File: config.mk
export PLATFORM = asap7
export DESIGN_NAME = slow_clk_period_meter
export DESIGN_NICKNAME = d
export VERILOG_FILES = /design/src/rtl/slow_clk_period_meter.sv
export SDC_FILE = /design/constraint.sdc
export NUM_CORES = 1
export LEC_CHECK = 0
export ABC_CLOCK_PERIOD_IN_PS = 600
export BUFFER_PORTS_ARGS = -buffer_cell BUFx2_ASAP7_75t_R
export CAP_MARGIN = 10
export CELL_PAD_IN_SITES_DETAIL_PLACEMENT = 1
export CELL_PAD_IN_SITES_GLOBAL_PLACEMENT = 1
export CORE_MARGIN = 0.5
export CORE_UTILIZATION = 53
export CORNER = TC
export DETAILED_ROUTE_END_ITERATION = 8
export PLACE_DENSITY = 0.9
export SYNTH_ARGS = -nofsm -noshare
export SYNTH_HDL_FRONTEND = slang
export SYNTH_SLANG_ARGS = --single-unit
File: constraint.sdc
# times in ps, capacitances in fF
create_clock -name clk_256kHz -period 600 [get_ports clk_256kHz]
set_input_delay 30 -clock clk_256kHz [delete_from_list [all_inputs] [get_ports clk_256kHz]]
set_output_delay 30 -clock clk_256kHz [all_outputs]
set_load 2 [all_outputs]
File: src/rtl/slow_clk_period_meter.sv
// Measures period and high time of a slow, asynchronous square wave in clk_256kHz cycles.
// Optional period-lock detector is compiled in when PERIOD_LOCK_EN is defined.
module slow_clk_period_meter #(
    parameter int CNT_W      = 16,
    parameter int TIMEOUT    = 12800,
    parameter int EXP_PERIOD = 3200,
    parameter int TOL        = 16,
    parameter int LOCK_COUNT = 4
) (
    input  logic             clk_256kHz,
    input  logic             reset,
    input  logic             sig_in,
    output logic [CNT_W-1:0] period_out,
    output logic [CNT_W-1:0] high_out,
    output logic             valid,
    output logic             timeout_out,
    output logic             locked
);

    localparam logic [CNT_W-1:0] TO_LAST = CNT_W'(TIMEOUT - 1);

    typedef enum logic [1:0] {WAIT_FIRST, MEASURE, TIMED_OUT} state_t;

    state_t           state_reg, state_next;
    logic [2:0]       sync_reg;
    logic             rise, fall;
    logic             arm, take_meas, go_timeout;
    logic [CNT_W-1:0] per_cnt_reg, hi_cnt_reg, hi_lat_reg;
    logic [CNT_W-1:0] period_reg, high_reg;
    logic             valid_reg, timeout_reg;

    // sync_reg[0..1] form the synchronizer, sync_reg[2] is the edge-detect delay
    always_ff @(posedge clk_256kHz or posedge reset) begin
        if (reset)
            sync_reg <= '0;
        else
            sync_reg <= {sync_reg[1:0], sig_in};
    end

    assign rise = sync_reg[1] & ~sync_reg[2];
    assign fall = ~sync_reg[1] & sync_reg[2];

    always_ff @(posedge clk_256kHz or posedge reset) begin
        if (reset)
            state_reg <= WAIT_FIRST;
        else
            state_reg <= state_next;
    end

    always_comb begin
        state_next = state_reg;
        arm        = 1'b0;
        take_meas  = 1'b0;
        go_timeout = 1'b0;
        case (state_reg)
            WAIT_FIRST: begin
                if (rise) begin
                    arm        = 1'b1;
                    state_next = MEASURE;
                end
            end
            MEASURE: begin
                // a rise on the last allowed cycle still counts as a measurement
                if (rise) begin
                    take_meas = 1'b1;
                end else if (per_cnt_reg == TO_LAST) begin
                    go_timeout = 1'b1;
                    state_next = TIMED_OUT;
                end
            end
            TIMED_OUT: begin
                if (rise) begin
                    arm        = 1'b1;
                    state_next = MEASURE;
                end
            end
            default: state_next = WAIT_FIRST;
        endcase
    end

    always_ff @(posedge clk_256kHz or posedge reset) begin
        if (reset) begin
            per_cnt_reg <= '0;
            hi_cnt_reg  <= '0;
            hi_lat_reg  <= '0;
            period_reg  <= '0;
            high_reg    <= '0;
            valid_reg   <= 1'b0;
            timeout_reg <= 1'b0;
        end else begin
            valid_reg <= take_meas;
            if (arm || take_meas) begin
                per_cnt_reg <= '0;
                hi_cnt_reg  <= '0;
            end else if (state_reg == MEASURE) begin
                per_cnt_reg <= per_cnt_reg + 1'b1;
                hi_cnt_reg  <= hi_cnt_reg + 1'b1;
            end
            if (state_reg == MEASURE && fall)
                hi_lat_reg <= hi_cnt_reg + 1'b1;
            if (take_meas) begin
                period_reg <= per_cnt_reg + 1'b1;
                high_reg   <= hi_lat_reg;
            end
            if (go_timeout)
                timeout_reg <= 1'b1;
            else if (arm)
                timeout_reg <= 1'b0;
        end
    end

    assign period_out  = period_reg;
    assign high_out    = high_reg;
    assign valid       = valid_reg;
    assign timeout_out = timeout_reg;

`ifdef PERIOD_LOCK_EN
    localparam int               SW     = $clog2(LOCK_COUNT + 1);
    localparam logic [SW-1:0]    LOCK_N = SW'(LOCK_COUNT);
    localparam logic [CNT_W-1:0] EXP_P  = CNT_W'(EXP_PERIOD);
    localparam logic [CNT_W-1:0] TOL_V  = CNT_W'(TOL);

    logic [CNT_W-1:0] period_new, period_diff;
    logic             in_tol;
    logic [SW-1:0]    streak_reg, streak_next;
    logic             locked_reg;

    assign period_new  = per_cnt_reg + 1'b1;
    assign period_diff = (period_new >= EXP_P) ? (period_new - EXP_P) : (EXP_P - period_new);
    assign in_tol      = (period_diff <= TOL_V);
    assign streak_next = (streak_reg < LOCK_N) ? streak_reg + 1'b1 : streak_reg;

    always_ff @(posedge clk_256kHz or posedge reset) begin
        if (reset) begin
            streak_reg <= '0;
            locked_reg <= 1'b0;
        end else if (go_timeout || (take_meas && !in_tol)) begin
            streak_reg <= '0;
            locked_reg <= 1'b0;
        end else if (take_meas) begin
            streak_reg <= streak_next;
            locked_reg <= (streak_next == LOCK_N);
        end
    end

    assign locked = locked_reg;
`else
    assign locked = 1'b0;
`endif

endmodule

==> results of run 1 <==
==> critical path, stage by stage (launching register included) <==
cell and delay, ps:
DFFASRHQNx1 75, INVx1 18, AND2x2 39, NAND2x1 81, INVx2 103, NAND2x1 35
OA21x2 27
==> cells in the final DEF, fill, tap and decap left out <==
cell type     n
AOI21x1       4
OA21x2       36
XNOR2x2      10
OR4x1        10
AND3x1       18
AO32x1        5
BUFx8         1
AO21x2        2
TIELOx1       1
XOR2x2        7
BUFx16f       2
INVx2         1
BUFx10        1
AND4x1        5
XNOR2x1       1
DFFASRHQNx1  87
AOI211x1      1
BUFx6f        1
INVx3         1
BUFx3         1
NOR3x1        2
OR5x1         3
NAND2x1      27
OAI22x1       1
OAI21x1      21
BUFx4         9
BUFx2        45
TIEHIx1      87
INVx1        60
OR3x1        12
AND2x2        9
NOR2x1       24
OR2x2         9
AO21x1       57
==> per-layer routing <==
metal | vias to the layer above | track usage
M1 | 1588 | -
M2 | 2453 | 0.227
M3 | 194 | 0.212
M4 | 26 | 0.0179
M5 | 0 | 0.0312
M6 | 0 | 0
M7 | - | 0
==> kinds of logic (layout without fill, tap and decap cells) <==
group | after synthesis | after routing
compound gates | 127 | 127
simple gates | 119 | 119
buf+inv | 91 | 122
flops | 87 | 87
xor+xnor | 18 | 18
other cells | 2 | 88
==> Yosys cell counts (all sizes together) <==
cell	number
XNOR2	11
NOR2	24
OAI21	21
AND4	5
DFFASRHQN	87
OAI22	1
AOI211	1
AND2	9
NOR3	2
OR3	12
AO21	59
OR2	9
XOR2	7
TIELO	1
OR4	10
AOI21	4
OR5	3
AO32	5
TIEHI	1
AND3	18
BUF	29
INV	62
NAND2	27
OA21	36
==> per-stage QoR <==
| step | std cells | total power [mW] | hold WS [ps] | utilization |
|---|---|---|---|---|
| after floorplan | 530 | 0.287 | 19.6 | - |
| after global placement | 618 | 0.305 | 35.6 | 0.600 |
| after detailed placement | 619 | 0.309 | 35.7 | 0.602 |
| after CTS | 637 | 0.406 | 14.5 | 0.617 |
| after global routing | 641 | 0.420 | 9.39 | 0.624 |
| final | 641 | 0.406 | 11.2 | 0.624 |
==> power groups by stage <==
stage | Sequential [mW] | Clock (mW) | Combinational (mW)
finish | 0.181 | 0.0985 | 0.126
global route | 0.183 | 0.104 | 0.133
CTS | 0.182 | 0.0997 | 0.124
detailed placement | 0.185 | 0 | 0.124
global placement | 0.184 | 0 | 0.120
floorplan | 0.179 | 0 | 0.108
==> area by class of cell <==
cell class                 instances  share of cell area
tie                               88              0.0521
inverter                          62              0.0373
sequential                        87               0.447
timing repair buffer              45              0.0523
clock buffer                      15              0.0215
multi-input combinational        264               0.358
tap                               80              0.0316
==> how the worst max path moves through the flow <==
stage                   from             end  slack [ps]  cells after the start
3_5_place_dp    state_reg[0]    high_out[15]         187                      6
5_1_grt         state_reg[0]    high_out[11]         157                      6
4_1_cts         state_reg[0]    high_out[15]         185                      6
6_report        state_reg[0]    high_out[14]         176                      6
3_3_place_gp    state_reg[0]    high_out[15]         204                      6
2_1_floorplan  hi_cnt_reg[2]  hi_lat_reg[14]         274                      7
==> timing repair <==
item                       in CTS  in global routing
hold buffers                    3                  2
setup endpoints to repair       0                  0
hold endpoints to repair        1                 19
==> impl_table.tex, run 1 <==
\begin{tabular}{lr}
\hline
Metric & Value \\
\hline
\multicolumn{2}{l}{\textbf{Outcome}} \\
\quad Status & complete, no violations \\
\multicolumn{2}{l}{\textbf{Timing}} \\
\quad Share of the cycle needed by the critical path after routing & 0.707 \\
\quad Final critical-path required period & 424 ps \\
\quad Slack of the critical path & 176 ps \\
\quad Max-slew violation count & 0 \\
\quad RSZ-0062 raised after global routing & false \\
\quad Transition time at the pin with the least slew margin & 241 ps \\
\quad Maximum operating frequency & 2360 MHz \\
\quad Total Negative Setup Slacks & 0 ps \\
\quad Skew final & 3.64 ps \\
\quad Number of failing hold endpoints at the final stage & 0 \\
\quad Normalized max-slew margin & 0.247 \\
\quad Count of final setup violators & 0 \\
\multicolumn{2}{l}{\textbf{Finish}} \\
\quad Antenna Diode Count & 0 \\
\quad \# fillers & 880 \\
\quad Area of combinational cells with multiple inputs & 26.4 sq um \\
\quad Ratio of cells with drive above 1 in the final layout & 0.241 \\
\quad Net total in the final layout & 560 \\
\quad Post-Layout Inst Area & 73.8 sq um \\
\quad Area added between synthesis and finish & 14.3\% \\
\quad Area occupied by registers & 33.0 sq um \\
\multicolumn{2}{l}{\textbf{Routing}} \\
\quad Post-DR vias/cell & 6.65 \\
\quad Overall via count from detail\_route & 4,261 \\
\quad Wire length on M2 & 434 microns \\
\quad Drt first pass iters & 2 \\
\quad Average wire per cell in the routed design & 1.77 microns \\
\quad M3 Wirelength & 591 microns \\
\quad Iteration-0 DRC count of the detailed router & 83 \\
\quad Final Routed Wirelength & 1140 microns \\
\quad M4 wire length & 85 microns \\
\quad DRC violations left & 0 \\
\quad Residual antenna-violating net count after detailed routing & 0 \\
\quad Topmost layer with routed signal wires & M5 \\
\multicolumn{2}{l}{\textbf{Pwr}} \\
\quad Standby leakage power & 51.5 nW \\
\quad Combinational group share of total power & 0.310 \\
\quad Clock share of power & 0.243 \\
\quad Internal power consumption & 0.265 mW \\
\quad Total net switching power & 0.141 mW \\
\quad Seq pwr share & 0.447 \\
\quad Switch share & 0.347 \\
\quad Power density cells & 5490 mW/mm\^{}2 \\
\quad Worst vdd ir & 2640 uV \\
\multicolumn{2}{l}{\textbf{Synthesis}} \\
\quad Post-synthesis share of cell area spent on full adders, half adders and majority gates & 0 \\
\quad Number of unique standard cell types used by synthesis & 28 \\
\quad Synthesized area divided by synthesized cell count & 0.145 sq um \\
\quad YS warnings & 1 \\
\quad Number of flip-flops and latches in the synthesized netlist & 87 \\
\quad Largest family of logic cells by synthesized area & compound AO/OA/AOI/OAI gates \\
\quad Share of synthesized cell area in and, or, nand and nor gates & 0.168 \\
\quad Cell area after technology mapping & 64.6 sq um \\
\quad Post-synthesis instance total & 444 \\
\quad Library cell occupying the most area in the post-synthesis netlist & DFFASRHQNx1 \\
\quad Xor-xnor portion of the synthesized cell area & 0.0449 \\
\quad Fraction of the mapped netlist area in compound gates & 0.196 \\
\quad Share of the synthesized area in the top cell type & 0.511 \\
\quad Largest cells by area after synthesis & DFFASRHQNx1 (51\%), AO21x1 (7.7\%), OA21x2 (5.7\%) \\
\quad Share of synthesized area occupied by flip-flops and latches & 0.511 \\
\multicolumn{2}{l}{\textbf{CTS}} \\
\quad Post-CTS Repair Setup Buffers & 0 \\
\quad Root cell of the clock tree & BUFx4 \\
\quad Post-cts resize count & 0 \\
\quad CTS tree & done \\
\quad Level count of the clock H-tree & 3 \\
\quad Clock slew seen by the registers of the worst setup and hold paths & 24 ps \\
\quad Clock latency on the worst-skew pair & 63 ps \\
\quad Number of clock sinks seen by CTS & 87 \\
\quad TritonCTS buffer count & 9 \\
\quad Longest Clk Path Bufs & 2 \\
\multicolumn{2}{l}{\textbf{Worst setup path}} \\
\quad Register-to-Register Path Depth & 6 \\
\quad R2r endpoint & high\_out[14] \\
\quad Critical path class & reg -> reg \\
\quad Startpoint of the worst-slack reg-to-reg timing path & state\_reg[0] \\
\quad Setup slack of the most critical reg-to-reg path & 176 ps \\
\quad Data required, critical path & 645 ps \\
\quad Crit path capture type & flip-flop \\
\quad Max FO, Critical Path & 44 \\
\quad Startpoint types & flip-flop \\
\quad Arr. time, crit path & 469 ps \\
\multicolumn{2}{l}{\textbf{Floorplanning}} \\
\quad Die outline height & 12.0 microns \\
\quad Overall die area & 145 sq um \\
\quad Core area & 118 sq um \\
\quad Ports & 38 \\
\quad Floorplan row count & 40 \\
\quad Starting density of the core & 0.546 \\
\quad Chip width & 12.0 microns \\
\multicolumn{2}{l}{\textbf{Global route}} \\
\quad Via count of the first global-routing pass & 4,170 \\
\quad Largest net degree at the start of global routing & 88 \\
\quad Global route total overflow & 0 \\
\quad Global-route wire length before repair & 1910 microns \\
\quad Overall Global Routing Usage & 0.0995 \\
\multicolumn{2}{l}{\textbf{Place}} \\
\quad Final HPWL DP & 782 microns \\
\quad Standard cell area after detailed placement & 71.2 sq um \\
\quad Worst Setup Slack post-DPL & 187 ps \\
\quad Port Buffers & 36 \\
\quad Routability Congestion & 0.515 \\
\multicolumn{2}{l}{\textbf{Hold path}} \\
\quad Worst min-delay path class & in -> async \\
\multicolumn{2}{l}{\textbf{Run}} \\
\quad Max\_cap viols & 0 \\
\hline
\end{tabular}
Note: power is estimated with default switching activity, not from simulation.
==> run 2, diff against run 1 <==
ABC_CLOCK_PERIOD_IN_PS = 400   (was 600)
CORE_UTILIZATION = 49   (was 53)
PLACE_DENSITY = 0.84   (was 0.9)
clock period = 400 ps   (was 600 ps; I/O delays follow)
==> run 2 against run 1 <==
Against the previous run: the flow now finishes with violations (negative hold slack); sequential share of layout area fell by 0.12 points; critical path depth is 1 lower; global-route usage down 0.19 points; flip-flop and latch count did not move; first-iteration DRC count grew 45%; non-clock buffer count increased by 5; register-to-register slack worse by 110 ps; clock skew up 1.1 ps; routed wire length increased by 0.97%; total power up 52%; maximum frequency increased by 29%; final cell count up 1.2%; highest routed layer unchanged.
==> impl_table.tex, run 2 (synthesized netlist as in run 1, its figures left out) <==
\begin{tabular}{lr}
\hline
Metric & Value \\
\hline
\multicolumn{2}{l}{\textbf{Floorplanning}} \\
\quad Core area & 129 sq um \\
\quad Floorplan row count & 42 \\
\quad Starting density of the core & 0.500 \\
\quad Overall die area & 156 sq um \\
\quad Ports & 38 \\
\quad Chip width & 12.5 microns \\
\quad Die outline height & 12.5 microns \\
\multicolumn{2}{l}{\textbf{Global route}} \\
\quad Largest net degree at the start of global routing & 85 \\
\quad Overall Global Routing Usage & 0.0976 \\
\quad Via count of the first global-routing pass & 4,083 \\
\quad Global route total overflow & 0 \\
\quad Global-route wire length before repair & 1910 microns \\
\multicolumn{2}{l}{\textbf{Worst setup path}} \\
\quad Max FO, Critical Path & 8 \\
\quad Cell with the most instances on the worst path & OR4x1 \\
\quad Family of cells with the greatest summed delay on the critical path & simple AND/OR/NAND/NOR gates \\
\quad Startpoint types & flip-flop \\
\quad Arr. time, crit path & 376 ps \\
\quad Buffers plus inverters on the worst setup path & 0 \\
\quad CP peak stage delay & 83 ps \\
\quad Critical path class & reg -> reg \\
\quad Critical-path cell list & OR4x1, OR4x1, OR4x1, XOR2x2, AO21x1 \\
\quad Crit path capture type & flip-flop \\
\quad Critical Path Slowest Stage Cell & DFFASRHQNx1 \\
\quad Data required, critical path & 447 ps \\
\multicolumn{2}{l}{\textbf{Routing}} \\
\quad DRC violations left & 0 \\
\quad Residual antenna-violating net count after detailed routing & 0 \\
\quad Post-DR vias/cell & 6.62 \\
\quad Overall via count from detail\_route & 4,299 \\
\quad Drt first pass iters & 4 \\
\quad Average wire per cell in the routed design & 1.77 microns \\
\quad Final Routed Wirelength & 1150 microns \\
\quad Iteration-0 DRC count of the detailed router & 120 \\
\multicolumn{2}{l}{\textbf{CTS}} \\
\quad CTS tree & done \\
\quad TritonCTS buffer count & 9 \\
\quad CTS Hold Bufs & 3 \\
\quad Post-CTS Repair Setup Buffers & 0 \\
\quad Root cell of the clock tree & BUFx4 \\
\quad Clock slew seen by the registers of the worst setup and hold paths & 24 ps \\
\quad Longest Clk Path Bufs & 2 \\
\quad Number of clock sinks seen by CTS & 87 \\
\quad Level count of the clock H-tree & 3 \\
\quad Clock latency on the worst-skew pair & 64 ps \\
\quad Post-cts resize count & 0 \\
\multicolumn{2}{l}{\textbf{Timing}} \\
\quad Worst hold slack after final layout & -5.25 ps \\
\quad Max-slew violation count & 0 \\
\quad Share of the cycle needed by the critical path after routing & 0.823 \\
\quad Maximum operating frequency & 3040 MHz \\
\quad Final critical-path required period & 329 ps \\
\quad Transition time at the pin with the least slew margin & 308 ps \\
\quad Total Negative Setup Slacks & 0 ps \\
\quad Normalized max-slew margin & 0.0369 \\
\quad RSZ-0062 raised after global routing & false \\
\quad Skew final & 4.79 ps \\
\quad Number of failing hold endpoints at the final stage & 7 \\
\quad Count of final setup violators & 0 \\
\multicolumn{2}{l}{\textbf{Pwr}} \\
\quad Power density cells & 8310 mW/mm\^{}2 \\
\quad Standby leakage power & 51.8 nW \\
\quad Worst vdd ir & 2750 uV \\
\multicolumn{2}{l}{\textbf{Finish}} \\
\quad Most frequent cells in the layout & DFFASRHQNx1 (87), TIEHIx1 (87), INVx1 (60) \\
\quad Ratio of cells with drive above 1 in the final layout & 0.246 \\
\quad Net total in the final layout & 565 \\
\quad Area added between synthesis and finish & 14.6\% \\
\quad Antenna Diode Count & 0 \\
\quad \# fillers & 954 \\
\multicolumn{2}{l}{\textbf{Run}} \\
\quad Max\_cap viols & 0 \\
\multicolumn{2}{l}{\textbf{Outcome}} \\
\quad Violated checks & negative hold slack \\
\quad Status & complete, but fails checks \\
\multicolumn{2}{l}{\textbf{Place}} \\
\quad Final HPWL DP & 788 microns \\
\quad Port Buffers & 36 \\
\quad Routability Congestion & 0.542 \\
\multicolumn{2}{l}{\textbf{Hold path}} \\
\quad Worst min-delay path class & in -> async \\
\hline
\end{tabular}
==> run 2: cell types whose count changed in the layout (fill, tap and decap cells not counted) <==
cell / delta
BUFx8: +1
BUFx6f: +1
BUFx3: +8
BUFx2: -4
BUFx16f: -2
==> run 2: metal layers <==
metal  global-route usage  wire length (microns)  up-vias
M7                      0                      0        -
M3                  0.199                    579      204
M5                 0.0314                     30        0
M2                  0.231                    464     2463
M4                 0.0186                     72       35
M6                      0                      0        0
M1                      -                      -     1597
==> run 2: final timing paths <==
path / start / end / slack (ps) / cells past startpoint
max in group asynchronous: reset / high_out[11] / 256 / 3
min reg2reg: sync_reg[0] / sync_reg[1] / 46 / 1
min: reset / high_out[4] / -5 / 2
max reg2reg: hi_cnt_reg[2] / hi_lat_reg[14] / 71 / 5
min in group clk_256kHz: sig_in / sync_reg[0] / 6 / 4
max: hi_cnt_reg[2] / hi_lat_reg[14] / 71 / 5
==> run 2: per-stage QoR <==
step | utilization | setup WS (ps) | std cells | total power, mW | area, sq um
after CTS | 0.573 | 72.6 | 649 | 0.618 | 74.0
after detailed placement | 0.559 | 75.0 | 632 | 0.468 | 72.2
final | 0.573 | 70.6 | 649 | 0.615 | 74.0
after global routing | 0.573 | 65.1 | 649 | 0.639 | 74.0
after floorplan | - | 74.1 | 530 | 0.431 | 68.4
after global placement | 0.559 | 81.2 | 632 | 0.463 | 72.2
==> run 2: where the power goes <==
group	internal, mW	switching (mW)	total, mW
Clock	0.0725	0.0794	0.152
Sequential	0.237	0.0299	0.267
Combinational	0.0928	0.103	0.196
Total	0.402	0.212	0.615
==> run 2: area by class of cell <==
| type | count | area [sq um] | area share |
|---|---|---|---|
| Sequential cell | 87 | 33.0 | 0.446 |
| Clock buffer | 14 | 1.62 | 0.0219 |
| Multi-Input combinational cell | 264 | 26.4 | 0.357 |
| Tap cell | 84 | 2.45 | 0.0331 |
| Timing Repair Buffer | 50 | 3.92 | 0.0530 |
| Tie cell | 88 | 3.85 | 0.0520 |
| Inverter | 62 | 2.76 | 0.0372 |
==> run 3, diff against run 2 <==
ABC_CLOCK_PERIOD_IN_PS = 300   (was 400)
CORE_UTILIZATION = 44   (was 49)
PLACE_DENSITY = 0.8   (was 0.84)
clock period = 300 ps   (was 400 ps; I/O delays follow)
==> run 3 against run 2 <==
Against the previous run: the run now ends clean; hold slack better by 15 ps; final cell count up 5.7%; first-iteration DRC count is 13% higher; combinational power increased by 56%; routed wire length up 6.5%; flip-flop and latch count unchanged; maximum frequency is 14% higher; register-to-register slack got worse by 59 ps; largest cell class unchanged; largest power group unchanged; highest routed layer unchanged.
==> impl_table.tex, run 3 (synthesized netlist as in run 1, its figures left out) <==
\begin{tabular}{lr}
\hline
Metric & Value \\
\hline
\multicolumn{2}{l}{\textbf{Outcome}} \\
\quad Status & complete, no violations \\
\multicolumn{2}{l}{\textbf{Global route}} \\
\quad Global route total overflow & 0 \\
\quad Largest net degree at the start of global routing & 73 \\
\quad Overall Global Routing Usage & 0.0911 \\
\quad M4 Track Usage GR & 0.0207 \\
\quad M3 Use GR & 0.182 \\
\quad Layer carrying the most global-route usage & M2 \\
\quad Global routing usage on M2 & 0.215 \\
\quad Global-route wire length before repair & 2030 microns \\
\quad Via count of the first global-routing pass & 4,241 \\
\multicolumn{2}{l}{\textbf{Finish}} \\
\quad Post-Layout Inst Area & 77.0 sq um \\
\quad Count of non-filler cells in the finished layout & 686 \\
\quad Area added between synthesis and finish & 19.3\% \\
\quad Ratio of cells with drive above 1 in the final layout & 0.288 \\
\quad Most frequent cells in the layout & DFFASRHQNx1 (87), TIEHIx1 (87), INVx1 (61) \\
\quad Antenna Diode Count & 0 \\
\quad Net total in the final layout & 596 \\
\multicolumn{2}{l}{\textbf{CTS}} \\
\quad CTS tree & done \\
\quad Root cell of the clock tree & BUFx4 \\
\quad Post-CTS Repair Setup Buffers & 0 \\
\quad Clock latency on the worst-skew pair & 65 ps \\
\quad Number of clock sinks seen by CTS & 87 \\
\quad Clock slew seen by the registers of the worst setup and hold paths & 26 ps \\
\quad TritonCTS buffer count & 9 \\
\quad CTS Hold Bufs & 7 \\
\quad Level count of the clock H-tree & 3 \\
\quad Post-cts resize count & 0 \\
\quad Longest Clk Path Bufs & 2 \\
\multicolumn{2}{l}{\textbf{Place}} \\
\quad Final HPWL DP & 859 microns \\
\quad Placed Cells & 663 \\
\quad Standard cell area after detailed placement & 74.8 sq um \\
\quad Routability Congestion & 0.520 \\
\quad Port Buffers & 36 \\
\multicolumn{2}{l}{\textbf{Routing}} \\
\quad Post-DR vias/cell & 6.34 \\
\quad Final Routed Wirelength & 1220 microns \\
\quad Average wire per cell in the routed design & 1.78 microns \\
\quad DRC violations left & 0 \\
\quad Iteration-0 DRC count of the detailed router & 135 \\
\quad Drt first pass iters & 4 \\
\quad M4 wire length & 84 microns \\
\quad Wire length on M2 & 491 microns \\
\quad Overall via count from detail\_route & 4,350 \\
\quad Residual antenna-violating net count after detailed routing & 0 \\
\quad M3 Wirelength & 620 microns \\
\multicolumn{2}{l}{\textbf{Worst setup path}} \\
\quad Max FO, Critical Path & 5 \\
\quad R2r endpoint & period\_out[15] \\
\quad Startpoint of the worst-slack reg-to-reg timing path & per\_cnt\_reg[4] \\
\quad Crit path capture type & flip-flop \\
\quad Register-to-Register Path Depth & 5 \\
\quad Critical path class & reg -> reg \\
\quad Startpoint types & flip-flop \\
\quad Arr. time, crit path & 335 ps \\
\quad Data required, critical path & 347 ps \\
\quad Setup slack of the most critical reg-to-reg path & 12 ps \\
\multicolumn{2}{l}{\textbf{Timing}} \\
\quad Transition time at the pin with the least slew margin & 90.8 ps \\
\quad Number of failing hold endpoints at the final stage & 0 \\
\quad Max-slew violation count & 0 \\
\quad Skew final & 4.10 ps \\
\quad Count of final setup violators & 0 \\
\quad Normalized max-slew margin & 0.716 \\
\quad Share of the cycle needed by the critical path after routing & 0.960 \\
\quad Maximum operating frequency & 3470 MHz \\
\quad Final critical-path required period & 288 ps \\
\quad RSZ-0062 raised after global routing & false \\
\multicolumn{2}{l}{\textbf{Floorplanning}} \\
\quad Floorplan row count & 44 \\
\quad Core area & 143 sq um \\
\quad Ports & 38 \\
\quad Die outline height & 13.1 microns \\
\quad Overall die area & 172 sq um \\
\quad Chip width & 13.1 microns \\
\quad Starting density of the core & 0.451 \\
\multicolumn{2}{l}{\textbf{Pwr}} \\
\quad Standby leakage power & 57.0 nW \\
\quad Worst vdd ir & 2850 uV \\
\quad Power density cells & 11,100 mW/mm\^{}2 \\
\multicolumn{2}{l}{\textbf{Run}} \\
\quad Max\_cap viols & 0 \\
\multicolumn{2}{l}{\textbf{Hold path}} \\
\quad Worst min-delay path class & in -> async \\
\hline
\end{tabular}
[run 3: routing by layer]
layer / share of wire / vias to the layer above
M1: - / 1661
M5: 0.020 / 0
M3: 0.51 / 173
M4: 0.069 / 32
M2: 0.40 / 2484
M7: 0 / -
M6: 0 / 0
[run 3: power breakdown]
part           internal [mW]  switching [mW]
clock network         0.0967           0.113
logic                  0.145           0.161
registers              0.316          0.0235
[run 3: cell type report]
cell class | count | area [sq um]
well taps | 88 | 2.57
fillers | 1028 | 66.0
flip-flops and latches | 87 | 33.0
inverters | 62 | 2.73
tie cells | 88 | 3.85
multi-input cells | 264 | 26.5
clock inverters | 2 | 0.160
repair buffers | 81 | 6.69
clock buffers | 14 | 1.59
[run 3: how the worst max path moves through the flow]
stage / depth (start not counted) / endpoint / startpoint / slack (ps)
3_5_place_dp: 5 / per_cnt_reg[15] / per_cnt_reg[4] / 20
2_1_floorplan: 8 / hi_lat_reg[14] / hi_cnt_reg[0] / -22
4_1_cts: 5 / period_out[15] / per_cnt_reg[4] / 13
6_report: 5 / period_out[15] / per_cnt_reg[4] / 12
3_3_place_gp: 5 / per_cnt_reg[15] / per_cnt_reg[4] / 21
5_1_grt: 5 / period_out[15] / per_cnt_reg[4] / 6
[run 3: stage by stage]
step | utilization | setup TNS (ps) | power, mW | hold slack, ps | setup WS (ps)
after detailed placement | 0.523 | 0 | 0.650 | 20.5 | 19.5
final | 0.538 | 0 | 0.855 | 9.90 | 12.1
after global routing | 0.538 | 0 | 0.886 | 9.88 | 5.61
after CTS | 0.538 | 0 | 0.858 | 10.0 | 13.3
after floorplan | - | -87.0 | 0.574 | 4.62 | -22.1
after global placement | 0.523 | 0 | 0.643 | 20.5 | 21.4
[run 3: critical path, cell delays in order (launching register included)]
cell,delay [ps]
DFFASRHQNx1,64
OR5x1,61
OR3x2,47
OR4x1,46
XNOR2x2,34
AO21x1,19
